<file path="config.mk">
export PLATFORM = ihp-sg13g2
export DESIGN_NAME = uart_rx
export DESIGN_NICKNAME = d
export VERILOG_FILES = /design/src/rtl/uart_rx.sv
export SDC_FILE = /design/constraint.sdc
export NUM_CORES = 1
export LEC_CHECK = 0
export BUFFER_PORTS_ARGS = -buffer_cell sg13g2_buf_2
export CAP_MARGIN = 10
export CORE_MARGIN = 25
export CORE_UTILIZATION = 58
export DETAILED_ROUTE_END_ITERATION = 10
export GPL_ROUTABILITY_DRIVEN = 0
export PLACE_DENSITY = 0.9
export SYNTH_ARGS = -nofsm -noshare
export SYNTH_HDL_FRONTEND = slang
export SYNTH_SLANG_ARGS = --single-unit
</file>
<file path="constraint.sdc">
create_clock -name clk -period 1.5 [get_ports clk]
set_input_delay 0.15 -clock clk [delete_from_list [all_inputs] [get_ports clk]]
set_output_delay 0.15 -clock clk [all_outputs]
set_load 0.05 [all_outputs]
</file>
<file path="src/rtl/uart_rx.sv">
// rtl/uart_rx.sv - 8N1 serial receiver with one-entry byte buffer and cts
//
// Ports:
//   clk        in   system clock, rising edge
//   rst        in   synchronous reset, active low
//   rxd        in   serial input, asynchronous, idle high
//   rx_ack     in   consumer took rx_data; clears rx_valid and overrun
//   rx_data    out  last good byte, stable while rx_valid
//   rx_valid   out  buffer full, held until rx_ack
//   frame_err  out  one-cycle pulse when the stop bit samples low
//   overrun    out  sticky: byte completed while buffer was full
//   cts        out  clear-to-send, low exactly while rx_valid is high

module uart_rx #(
   parameter int BIT_CLKS = 16
) (
   input  logic       clk,
   input  logic       rst,
   input  logic       rxd,
   input  logic       rx_ack,
   output logic [7:0] rx_data,
   output logic       rx_valid,
   output logic       frame_err,
   output logic       overrun,
   output logic       cts
);

   localparam int HALF = BIT_CLKS / 2;
   localparam int CW   = $clog2(BIT_CLKS);

   localparam logic [CW-1:0] CNT_LAST = CW'(BIT_CLKS - 1);
   localparam logic [CW-1:0] CNT_A    = CW'(HALF - 1);
   localparam logic [CW-1:0] CNT_B    = CW'(HALF);
   localparam logic [CW-1:0] CNT_MID  = CW'(HALF + 1);

   typedef enum logic [2:0] {
      S_IDLE  = 3'd0,
      S_START = 3'd1,
      S_DATA  = 3'd2,
      S_STOP  = 3'd3,
      S_BREAK = 3'd4
   } state_t;

   state_t        state_q, state_d;
   logic [CW-1:0] cnt_q, cnt_d;
   logic [2:0]    idx_q, idx_d;
   logic [7:0]    shift_q, shift_d;
   logic          sync1_q, sync1_d;
   logic          sync2_q, sync2_d;
   logic          samp_a_q, samp_a_d;
   logic          samp_b_q, samp_b_d;
   logic [7:0]    rx_data_q, rx_data_d;
   logic          rx_valid_q, rx_valid_d;
   logic          frame_err_q, frame_err_d;
   logic          overrun_q, overrun_d;
   logic          cts_q, cts_d;

   logic          rxs;
   logic          maj;
   logic          bit_end;
   logic          mid;
   logic          deliver;
   logic [CW-1:0] cnt_next;

   assign rxs = sync2_q;
   // Third vote is the live sample; the first two were captured on the two preceding cycles.
   assign maj = (samp_a_q & samp_b_q) | (samp_a_q & rxs) | (samp_b_q & rxs);

   always_ff @(posedge clk) begin
      if (!rst) begin
         state_q     <= S_IDLE;
         cnt_q       <= '0;
         idx_q       <= 3'd0;
         shift_q     <= 8'h00;
         sync1_q     <= 1'b1;
         sync2_q     <= 1'b1;
         samp_a_q    <= 1'b1;
         samp_b_q    <= 1'b1;
         rx_data_q   <= 8'h00;
         rx_valid_q  <= 1'b0;
         frame_err_q <= 1'b0;
         overrun_q   <= 1'b0;
         cts_q       <= 1'b1;
      end else begin
         state_q     <= state_d;
         cnt_q       <= cnt_d;
         idx_q       <= idx_d;
         shift_q     <= shift_d;
         sync1_q     <= sync1_d;
         sync2_q     <= sync2_d;
         samp_a_q    <= samp_a_d;
         samp_b_q    <= samp_b_d;
         rx_data_q   <= rx_data_d;
         rx_valid_q  <= rx_valid_d;
         frame_err_q <= frame_err_d;
         overrun_q   <= overrun_d;
         cts_q       <= cts_d;
      end
   end

   always_comb begin
      state_d     = state_q;
      cnt_d       = cnt_q;
      idx_d       = idx_q;
      shift_d     = shift_q;
      sync1_d     = rxd;
      sync2_d     = sync1_q;
      samp_a_d    = samp_a_q;
      samp_b_d    = samp_b_q;
      rx_data_d   = rx_data_q;
      rx_valid_d  = rx_valid_q;
      frame_err_d = 1'b0;
      overrun_d   = overrun_q;
      deliver     = 1'b0;

      bit_end  = (cnt_q == CNT_LAST);
      mid      = (cnt_q == CNT_MID);
      cnt_next = bit_end ? '0 : cnt_q + 1'b1;

      if (cnt_q == CNT_A) samp_a_d = rxs;
      if (cnt_q == CNT_B) samp_b_d = rxs;

      case (state_q)
         S_IDLE: begin
            cnt_d = '0;
            if (!rxs) state_d = S_START;
         end
         S_START: begin
            cnt_d = cnt_next;
            if (mid && maj) begin
               // Low pulse shorter than half a bit: not a start bit.
               state_d = S_IDLE;
               cnt_d   = '0;
            end else if (bit_end) begin
               state_d = S_DATA;
               idx_d   = 3'd0;
            end
         end
         S_DATA: begin
            cnt_d = cnt_next;
            if (mid) shift_d[idx_q] = maj;
            if (bit_end) begin
               if (idx_q == 3'd7) state_d = S_STOP;
               else               idx_d   = idx_q + 3'd1;
            end
         end
         S_STOP: begin
            cnt_d = cnt_next;
            if (mid) begin
               // Leave half a bit early so a back-to-back start edge is not missed.
               cnt_d = '0;
               if (maj) begin
                  deliver = 1'b1;
                  state_d = S_IDLE;
               end else begin
                  frame_err_d = 1'b1;
                  state_d     = S_BREAK;
               end
            end
         end
         S_BREAK: begin
            cnt_d = '0;
            if (rxs) state_d = S_IDLE;
         end
         default: begin
            state_d = S_IDLE;
            cnt_d   = '0;
         end
      endcase

      if (rx_ack && rx_valid_q) begin
         rx_valid_d = 1'b0;
         overrun_d  = 1'b0;
      end
      // An ack in the same cycle frees the buffer for the incoming byte.
      if (deliver) begin
         if (!rx_valid_q || rx_ack) begin
            rx_data_d  = shift_q;
            rx_valid_d = 1'b1;
         end else begin
            overrun_d = 1'b1;
         end
      end

      cts_d = ~rx_valid_d;
   end

   assign rx_data   = rx_data_q;
   assign rx_valid  = rx_valid_q;
   assign frame_err = frame_err_q;
   assign overrun   = overrun_q;
   assign cts       = cts_q;

endmodule

</file>
==> qor.yml, run 1 <==
run_status:
  status: "finished clean"
sta:
  fin_ws_ps: 254
  maxSlewViolCount: 0
  rsz0062_at_grt: "false"
  drv_fanout: 0
  min_period_ps: 1250
  fin_worst_skew_ps: 4.95
  fmax_mhz: 803
  slew-limit-headroom_pct: 86.5
  finalCritPeriodShare_pct: 83.0
  finalHoldViolCount: 0
  setup_viol: 0
  fin_tns_setup_ps: 0
  holdWs_ps: 87.1
  tightest_slew_ps: 338
drt:
  num_vias: 1407
  routed_wl_um: 4890
  ant_nets: 0
  dr.first_iter.drc_count: 127
  vias_per_cell: 5.56
  wl_metal3_um: 2090
  drt_first_pass_iters: 4
  drt-metal2-wl_um: 2490
  post_drt_wl_per_cell_um: 19.3
  drc_errors: 0
  routed-wl-metal4_um: 306
floorplan:
  die_h_um: 123
  taps: 0
  initial_core_util_pct: 63.1
  core_area_um2: 4930
  num_io_pins: 16
  die_x_um: 123
  die-area_um2: 15200
  rows: 18
grt:
  gr-usage-all-layers_pct: 4.61
  grt_max_degree: 9
  grt_pass1_wl_um: 7930
  grt_overflow: 0
  antenna_found_initial: 0
  use_metal2_pct: 12.0
  use_metal3_pct: 7.02
  grt_pass1_vias: 1375
  grt_use_metal4_pct: 0
  top_usage_layer: "Metal2"
critical_path:
  arrival_ps: 1330
  crit_path_start: "state_q[2]"
  endpoint_kind: "register"
  crit_path_max_incr_delay_ps: 320
  reg2reg_from: "state_q[2]"
  slowest_stage: "a221oi_1"
  start_kind: "register"
  crit_type: "register to register"
  crit_required_ps: 1590
  cp_max_fo: 6
  path_cells: "nand2b_2 -> nor2_1 -> a221oi_1 -> nand3_1 -> a21oi_1"
synthesis:
  synth_comb_area_leader: "simple AND/OR/NAND/NOR gates"
  syn_area_um2: 3110
  syn_area_per_cell_um2: 16.9
  ys_seq_area_share_pct: 53.5
  synth_mux_area_share_pct: 4.66
  synth_xor_area_share_pct: 1.40
  yosysWarnings: 1
  synthDistinctLibCells: 32
  syn_inst: 184
  yosys_most_used_dff: "dfrbpq_1"
  synth-simple-area-share_pct: 27.1
  synth-seq-cells: 34
  synth_compound_area_share_pct: 9.96
placement:
  portBuffers: 15
  pre_cts_ws_ps: 299
  dp.cells: 238
  dp_hpwl_um: 3810
finish:
  fin_nets: 253
  diodes: 0
  syn2layout_area_growth_pct: 18.4
  mostFrequentLayoutCells: "dfrbpq_1, tiehi, nand2_1, o21ai_1, buf_2"
  utilization_pct: 74.8
  drive_gt1_share_pct: 12.6
  fin_cells: 253
power:
  p_clk_share_pct: 25.0
  p_sw_uw: 280
  power_density_nw_per_um2: 479
  seqPwrFrac_pct: 70.1
  peakVddDrop_mv: 6.35
  p_int_mw: 1.49
  combPwrFrac_pct: 5.0
  total_leakage_power_nw: 93.5
  sw_frac_of_total_pct: 15.9
clocking:
  ctsHoldBuffers: 0
  cts-htree-levels: 3
  cts-root-buf: "buf_4"
  clockBufferDepth: 2
  path_clk_slew_ps: 40
  post-cts-setup-buffers: 0
  cts_tree: "built"
  cts_resized: 0
  cts_buffers: 9
  cts_sinks: 34
  insertion_delay_ps: 220
flow_run:
  drv_cap: 0
min_path:
  hp-start: "rxd"
  min_path_type: "input pin to register"
layer usage:
layer	part of all wire, %	vias to the layer above
Metal1	-	762
Metal2	51	598
Metal3	43	47
Metal4	6.3	0
Metal5	0	-
stage by stage:
step	area, µm²	total power, mW
3_5_place_dp	3520	1.34
4_1_cts	3690	1.78
2_1_floorplan	3350	1.31
3_3_place_gp	3520	1.33
6_report	3690	1.77
5_1_grt	3690	1.83
sequential cells by signal, indices dropped and copies added, names as in the netlist, 3 cells and up:
signal   cells
state_q      3
shift_q      8
rx_data      8
idx_q        3
cnt_q        4
worst paths after layout:
| kind | end | slack, ps | cells after the start |
|---|---|---|---|
| min reg2reg | rxs | 270 | 1 |
| max reg2reg | state_q[2] | 250 | 5 |
| min | sync1_q | 90 | 2 |
| max | state_q[2] | 250 | 5 |
Yosys cell counts, types with 2 or more instances:
library cell	n	area, µm²
nand2_1	17	123
nand2b_1	7	63.5
nor4_1	4	43.5
nor3_1	4	36.3
and4_1	2	29.0
o21ai_1	17	154
nand3_1	12	109
nor2b_2	3	38.1
nand2b_2	2	29.0
and2_1	8	72.6
nor2b_1	4	36.3
a21oi_1	13	118
xor2_1	2	29.0
buf_1	5	36.3
nor2_1	14	102
mux2_1	8	145
or2_1	3	27.2
dfrbpq_1	34	1670
nand4_1	6	65.3
inv_1	7	38.1
critical path: cells and delay by family (launching register included):
kind               cells  cell delay (ps)
and+or+nand+nor        3              410
AOI/OAI and AO/OA      2              440
DFF                    1              250
power groups by stage:
stage / clock network [mW] / registers, mW / logic, mW
floorplan: 0 / 1.25 / 0.0650
global placement: 0 / 1.25 / 0.0822
detailed placement: 0 / 1.25 / 0.0833
CTS: 0.456 / 1.24 / 0.0837
global route: 0.492 / 1.24 / 0.0961
finish: 0.442 / 1.24 / 0.0876
logic make-up (layout without fill, tap and decap cells):
kind of cell	Yosys count	count (layout)
flops	34	34
mux	8	8
compound gates	33	33
xor+xnor	3	3
buf+inv	14	50
other cells	1	34
simple gates	91	91
layout make-up:
type	instances	area (µm²)
Sequential cell	34	1670
Tie cell	34	247
Clock buffer	9	131
Timing Repair Buffer	28	230
Clock inverter	6	32.7
Inverter	7	38.1
Fill cell	228	1240
Multi-Input combinational cell	135	1340
Note: power is estimated with default switching activity, not from simulation.
==> run 2, diff against run 1 <==
- clock period: 1.5 -> 1.3 ns (I/O delays scaled with it)
==> run 2 against run 1 <==
  * Clock-buffer cell count did not move
  * Non-clock buffer count rose by 1
  * Maximum frequency rose by 3.4%
  * Die area did not move
  * Critical endpoint is now shift_q[4]
  * Highest routed layer is now Metal5
==> qor.yml, run 2 (synthesis gave the netlist of run 1 again) <==
drt:
  post_drt_wl_per_cell_um: 19.5  # was 19.3 µm
  vias_per_cell: 5.59  # was 5.56
  drc_errors: 0  # unchanged
  dr.first_iter.drc_count: 104  # was 127
  drt_first_pass_iters: 4  # unchanged
  ant_nets: 0  # unchanged
  routed_wl_um: 4950  # was 4890 µm
  num_vias: 1421  # was 1,407
floorplan:
  initial_core_util_pct: 63.1  # unchanged
  taps: 0  # unchanged
  die-area_um2: 15200  # unchanged
  core_area_um2: 4930  # unchanged
  rows: 18  # unchanged
  num_io_pins: 16  # unchanged
  die_h_um: 123  # unchanged
  die_x_um: 123  # unchanged
finish:
  fill_cells: 219  # was 228
  fin_cells: 254  # was 253
  utilization_pct: 74.9  # was 74.8%
  multi_input_comb_area_um2: 1340  # unchanged
  diodes: 0  # unchanged
  mostFrequentLayoutCells: "dfrbpq_1, tiehi, nand2_1, o21ai_1, buf_2"  # unchanged
  regArea_um2: 1670  # unchanged
  syn2layout_area_growth_pct: 18.6  # was 18.4%
  fin_nets: 254  # was 253
  finalInstanceArea_um2: 3690  # about the same
  drive_gt1_share_pct: 12.6  # about the same
placement:
  dp_hpwl_um: 3860  # was 3810 µm
  placed_cell_area_um2: 3530  # was 3520 µm²
  portBuffers: 15  # unchanged
  dp.cells: 239  # was 238
sta:
  fin_tns_setup_ps: 0  # unchanged
  fmax_mhz: 830  # was 803 MHz
  min_period_ps: 1200  # was 1250 ps
  drv_fanout: 0  # unchanged
  finalCritPeriodShare_pct: 92.7  # was 83.0%
  maxSlewViolCount: 0  # unchanged
  setup_viol: 0  # unchanged
  slew-limit-headroom_pct: 88.4  # was 86.5%
  finalHoldViolCount: 0  # unchanged
  fin_worst_skew_ps: 5.06  # was 4.95 ps
  holdWs_ps: 68.6  # was 87.1 ps
  rsz0062_at_grt: "false"  # unchanged
  tightest_slew_ps: 290  # was 338 ps
critical_path:
  arrival_ps: 1320  # was 1330 ps
  crit_path_start: "cnt_q[0]"  # was state_q[2]
  start_kind: "register"  # unchanged
  endpoint_kind: "register"  # unchanged
  crit_type: "register to register"  # unchanged
  reg2reg_from: "cnt_q[0]"  # was state_q[2]
  cp_max_fo: 7  # was 6
  crit_required_ps: 1410  # was 1590 ps
grt:
  antenna_found_initial: 0  # unchanged
  grt_pass1_wl_um: 8380  # was 7930 µm
  grt_overflow: 0  # unchanged
  gr-usage-all-layers_pct: 4.81  # was 4.61%
  grt_pass1_vias: 1472  # was 1,375
  grt_max_degree: 9  # unchanged
clocking:
  post-cts-setup-buffers: 0  # unchanged
  ctsHoldBuffers: 0  # unchanged
  cts_sinks: 34  # unchanged
  insertion_delay_ps: 220  # about the same
  path_clk_slew_ps: 40  # about the same
  cts_resized: 0  # unchanged
  cts-htree-levels: 3  # unchanged
  clockBufferDepth: 2  # unchanged
  cts_buffers: 9  # unchanged
  cts_tree: "built"  # unchanged
  cts-root-buf: "buf_4"  # unchanged
power:
  peakVddDrop_mv: 3.28  # was 6.35 mV
  power_density_nw_per_um2: 553  # was 479 nW/µm²
  total_leakage_power_nw: 94.8  # was 93.5 nW
run_status:
  status: "finished clean"  # unchanged
min_path:
  hp-start: "rxd"  # unchanged
  min_path_type: "input pin to register"  # unchanged
flow_run:
  drv_cap: 0  # unchanged
run 2: worst paths after layout:
path	to	slack, ps	cells after the start
worst max-delay path	shift_q[4]	100	5
worst min-delay path	sync1_q	70	2
worst max register to register	shift_q[4]	100	5
worst min register to register	rxs	270	1
run 2: cell type report:
type / count / share of cell area [%]
flip-flops and latches: 34 / 45.1
tie cells: 34 / 6.68
inverters: 7 / 1.03
multi-input cells: 135 / 36.3
repair buffers: 29 / 6.43
clock inverters: 6 / 0.884
clock buffers: 9 / 3.54
run 2: critical path, cell delays in order, from the launching register on:
cell and delay, ps:
dfrbpq_1 250, nor2b_2 150, nand4_1 210, nor4_1 200
mux2_1 210, and2_1 80
run 2: routing by layer:
layer   routed length [µm]  part of all wire (%)  up-vias  track usage, %
Metal4                 189                   3.8        2               0
Metal5                   5                  0.10        -               0
Metal3                2180                    44       46            7.23
Metal2                2580                    52      603            12.6
Metal1                   -                     -      770               -
run 2: where the power goes:
group	total, mW	switching [mW]	internal (mW)
clock network	0.515	0.248	0.267
registers	1.43	0.0143	1.41
logic	0.0977	0.0635	0.0342
total	2.04	0.326	1.72
run 2: stage by stage:
stage	total power [mW]	setup WS [ps]
2_1_floorplan	1.51	235
3_3_place_gp	1.54	148
3_5_place_dp	1.54	99.8
4_1_cts	2.05	86.8
5_1_grt	2.11	0.314
6_report	2.04	95.2
==> run 3, diff against run 2 <==
- CORE_UTILIZATION: 58 -> 50
- PLACE_DENSITY: 0.9 -> 0.8
==> run 3 against run 2 <==
  * Via count is 3.8% lower
  * Critical path type unchanged
  * Worst setup slack improved by 16 ps
  * Wire length is 1.1% higher
  * Utilization is 12 points lower
==> qor.yml, run 3 (synthesis gave the netlist of run 1 again) <==
power:
  total_leakage_power_nw: 150  # was 94.8 nW
  power_density_nw_per_um2: 548  # was 553 nW/µm²
  peakVddDrop_mv: 4.38  # was 3.28 mV
sta:
  min_period_ps: 1190  # was 1200 ps
  setup_viol: 0  # unchanged
  fin_tns_setup_ps: 0  # unchanged
  drv_fanout: 0  # unchanged
  fin_ws_ps: 111  # was 95.2 ps
  tightest_slew_ps: 286  # was 290 ps
  holdWs_ps: 75.1  # was 68.6 ps
  finalCritPeriodShare_pct: 91.5  # was 92.7%
  maxSlewViolCount: 0  # unchanged
  rsz0062_at_grt: "false"  # unchanged
  slew-limit-headroom_pct: 88.6  # was 88.4%
  finalHoldViolCount: 0  # unchanged
  fmax_mhz: 841  # was 830 MHz
  fin_worst_skew_ps: 7.74  # was 5.06 ps
clocking:
  cts_resized: 0  # unchanged
  path_clk_slew_ps: 40  # about the same
  clockBufferDepth: 2  # unchanged
  insertion_delay_ps: 220  # about the same
  ctsHoldBuffers: 0  # unchanged
  cts_tree: "built"  # unchanged
  cts-htree-levels: 3  # unchanged
  cts-root-buf: "buf_4"  # unchanged
  cts_sinks: 34  # unchanged
  cts_buffers: 9  # unchanged
floorplan:
  core_area_um2: 5910  # was 4930 µm²
  taps: 0  # unchanged
  rows: 20  # was 18
  die-area_um2: 16600  # was 15,200 µm²
  die_h_um: 129  # was 123 µm
  die_x_um: 129  # was 123 µm
  initial_core_util_pct: 52.6  # was 63.1%
  num_io_pins: 16  # unchanged
drt:
  dr.first_iter.drc_count: 73  # was 104
  drt_first_pass_iters: 4  # unchanged
  drt-metal2-wl_um: 2660  # was 2580 µm
  vias_per_cell: 5.30  # was 5.59
  routed_wl_um: 5000  # was 4950 µm
  routed-wl-metal4_um: 228  # was 189 µm
  post_drt_wl_per_cell_um: 19.4  # was 19.5 µm
  drc_errors: 0  # unchanged
  wl_metal3_um: 2110  # was 2180 µm
  num_vias: 1367  # was 1,421
  ant_nets: 0  # unchanged
run_status:
  status: "finished clean"  # unchanged
min_path:
  hold_end: "sync1_q"  # unchanged
  min_path_type: "input pin to register"  # unchanged
  hp-start: "rxd"  # unchanged
  min_path_cells: 2  # unchanged
critical_path:
  reg2reg_from: "cnt_q[0]"  # unchanged
  arrival_ps: 1290  # was 1320 ps
  rr_endpoint: "state_q[0]"  # was shift_q[4]
  reg2regPathDepth: 6  # was 5
  crit_type: "register to register"  # unchanged
  start_kind: "register"  # unchanged
  r2r_slack_ps: 110  # was 100 ps
  cp_max_fo: 7  # unchanged
  crit_required_ps: 1400  # was 1410 ps
  endpoint_kind: "register"  # unchanged
placement:
  pre_cts_ws_ps: 85.7  # was 99.8 ps
  dp_hpwl_um: 3930  # was 3860 µm
  dp.cells: 242  # was 239
  portBuffers: 15  # unchanged
finish:
  fin_nets: 258  # was 254
  fin_cells: 258  # was 254
  syn2layout_area_growth_pct: 19.9  # was 18.6%
  diodes: 0  # unchanged
  drive_gt1_share_pct: 13.2  # was 12.6%
  mostFrequentLayoutCells: "dfrbpq_1, tiehi, nand2_1, o21ai_1"  # was dfrbpq_1, tiehi, nand2_1, o21ai_1, buf_2
  utilization_pct: 63.1  # was 74.9%
grt:
  gr-usage-all-layers_pct: 4.70  # was 4.81%
  grt_overflow: 0  # unchanged
  antenna_found_initial: 0  # unchanged
  grt_pass1_wl_um: 8370  # was 8380 µm
  grt_max_degree: 9  # unchanged
  grt_pass1_vias: 1434  # was 1,472
flow_run:
  drv_cap: 0  # unchanged
## run 3: changes by cell type in the layout (fill, tap and decap cells not counted), sizes merged
cell and change:
buf +4
## run 3: worst max-delay path, stage by stage (launching register included)
cell,delay [ps]
dfrbpq_1,250
nor2b_2,150
nand2_2,80
a221oi_1,280
buf_1,140
o21ai_1,50
a21o_1,120
## run 3: layer usage
metal / vias to the layer above / share of wire [%] / GRT usage, %
Metal5: - / 0 / 0
Metal1: 771 / - / -
Metal4: 0 / 4.6 / 0.143
Metal3: 31 / 42 / 7.27
Metal2: 565 / 53 / 12.0
## run 3: how the worst max path moves through the flow
| stage | slack, ps | endpoint | cells past startpoint | start |
|---|---|---|---|---|
| after global routing | 20 | shift_q[2] | 5 | state_q[1] |
| after floorplan | 230 | shift_q[2] | 5 | state_q[1] |
| after global placement | 90 | rx_data[6] | 6 | state_q[0] |
| after detailed placement | 90 | rx_data[7] | 6 | state_q[0] |
| final | 110 | state_q[0] | 6 | cnt_q[0] |
| after CTS | 70 | rx_data[2] | 5 | state_q[0] |
## run 3: final cells by class
cell class                 count  area (µm²)
clock inverter                 6        32.7
inverter                       7        38.1
tie                           34         247
fill                         318        2180
multi-input combinational    135        1340
timing repair buffer          33         276
clock buffer                   9         131
sequential                    34        1670
## run 3: stage by stage
stage / power (mW) / instance area (µm²)
floorplan: 1.51 / 3350
global placement: 1.54 / 3550
detailed placement: 1.54 / 3550
CTS: 2.06 / 3720
global route: 2.12 / 3730
finish: 2.04 / 3730
## run 3: repair_timing
item | 4_1_cts | 5_1_grt
setup endpoints to repair | 0 | 8
setup buffers | 0 | 1
endpoints found under the hold margin | 0 | 0
## run 3: report_power, final
group / internal [mW] / switching (mW)
sequential: 1.41 / 0.0142
combinational: 0.0363 / 0.0648
clock: 0.267 / 0.248
total: 1.72 / 0.327
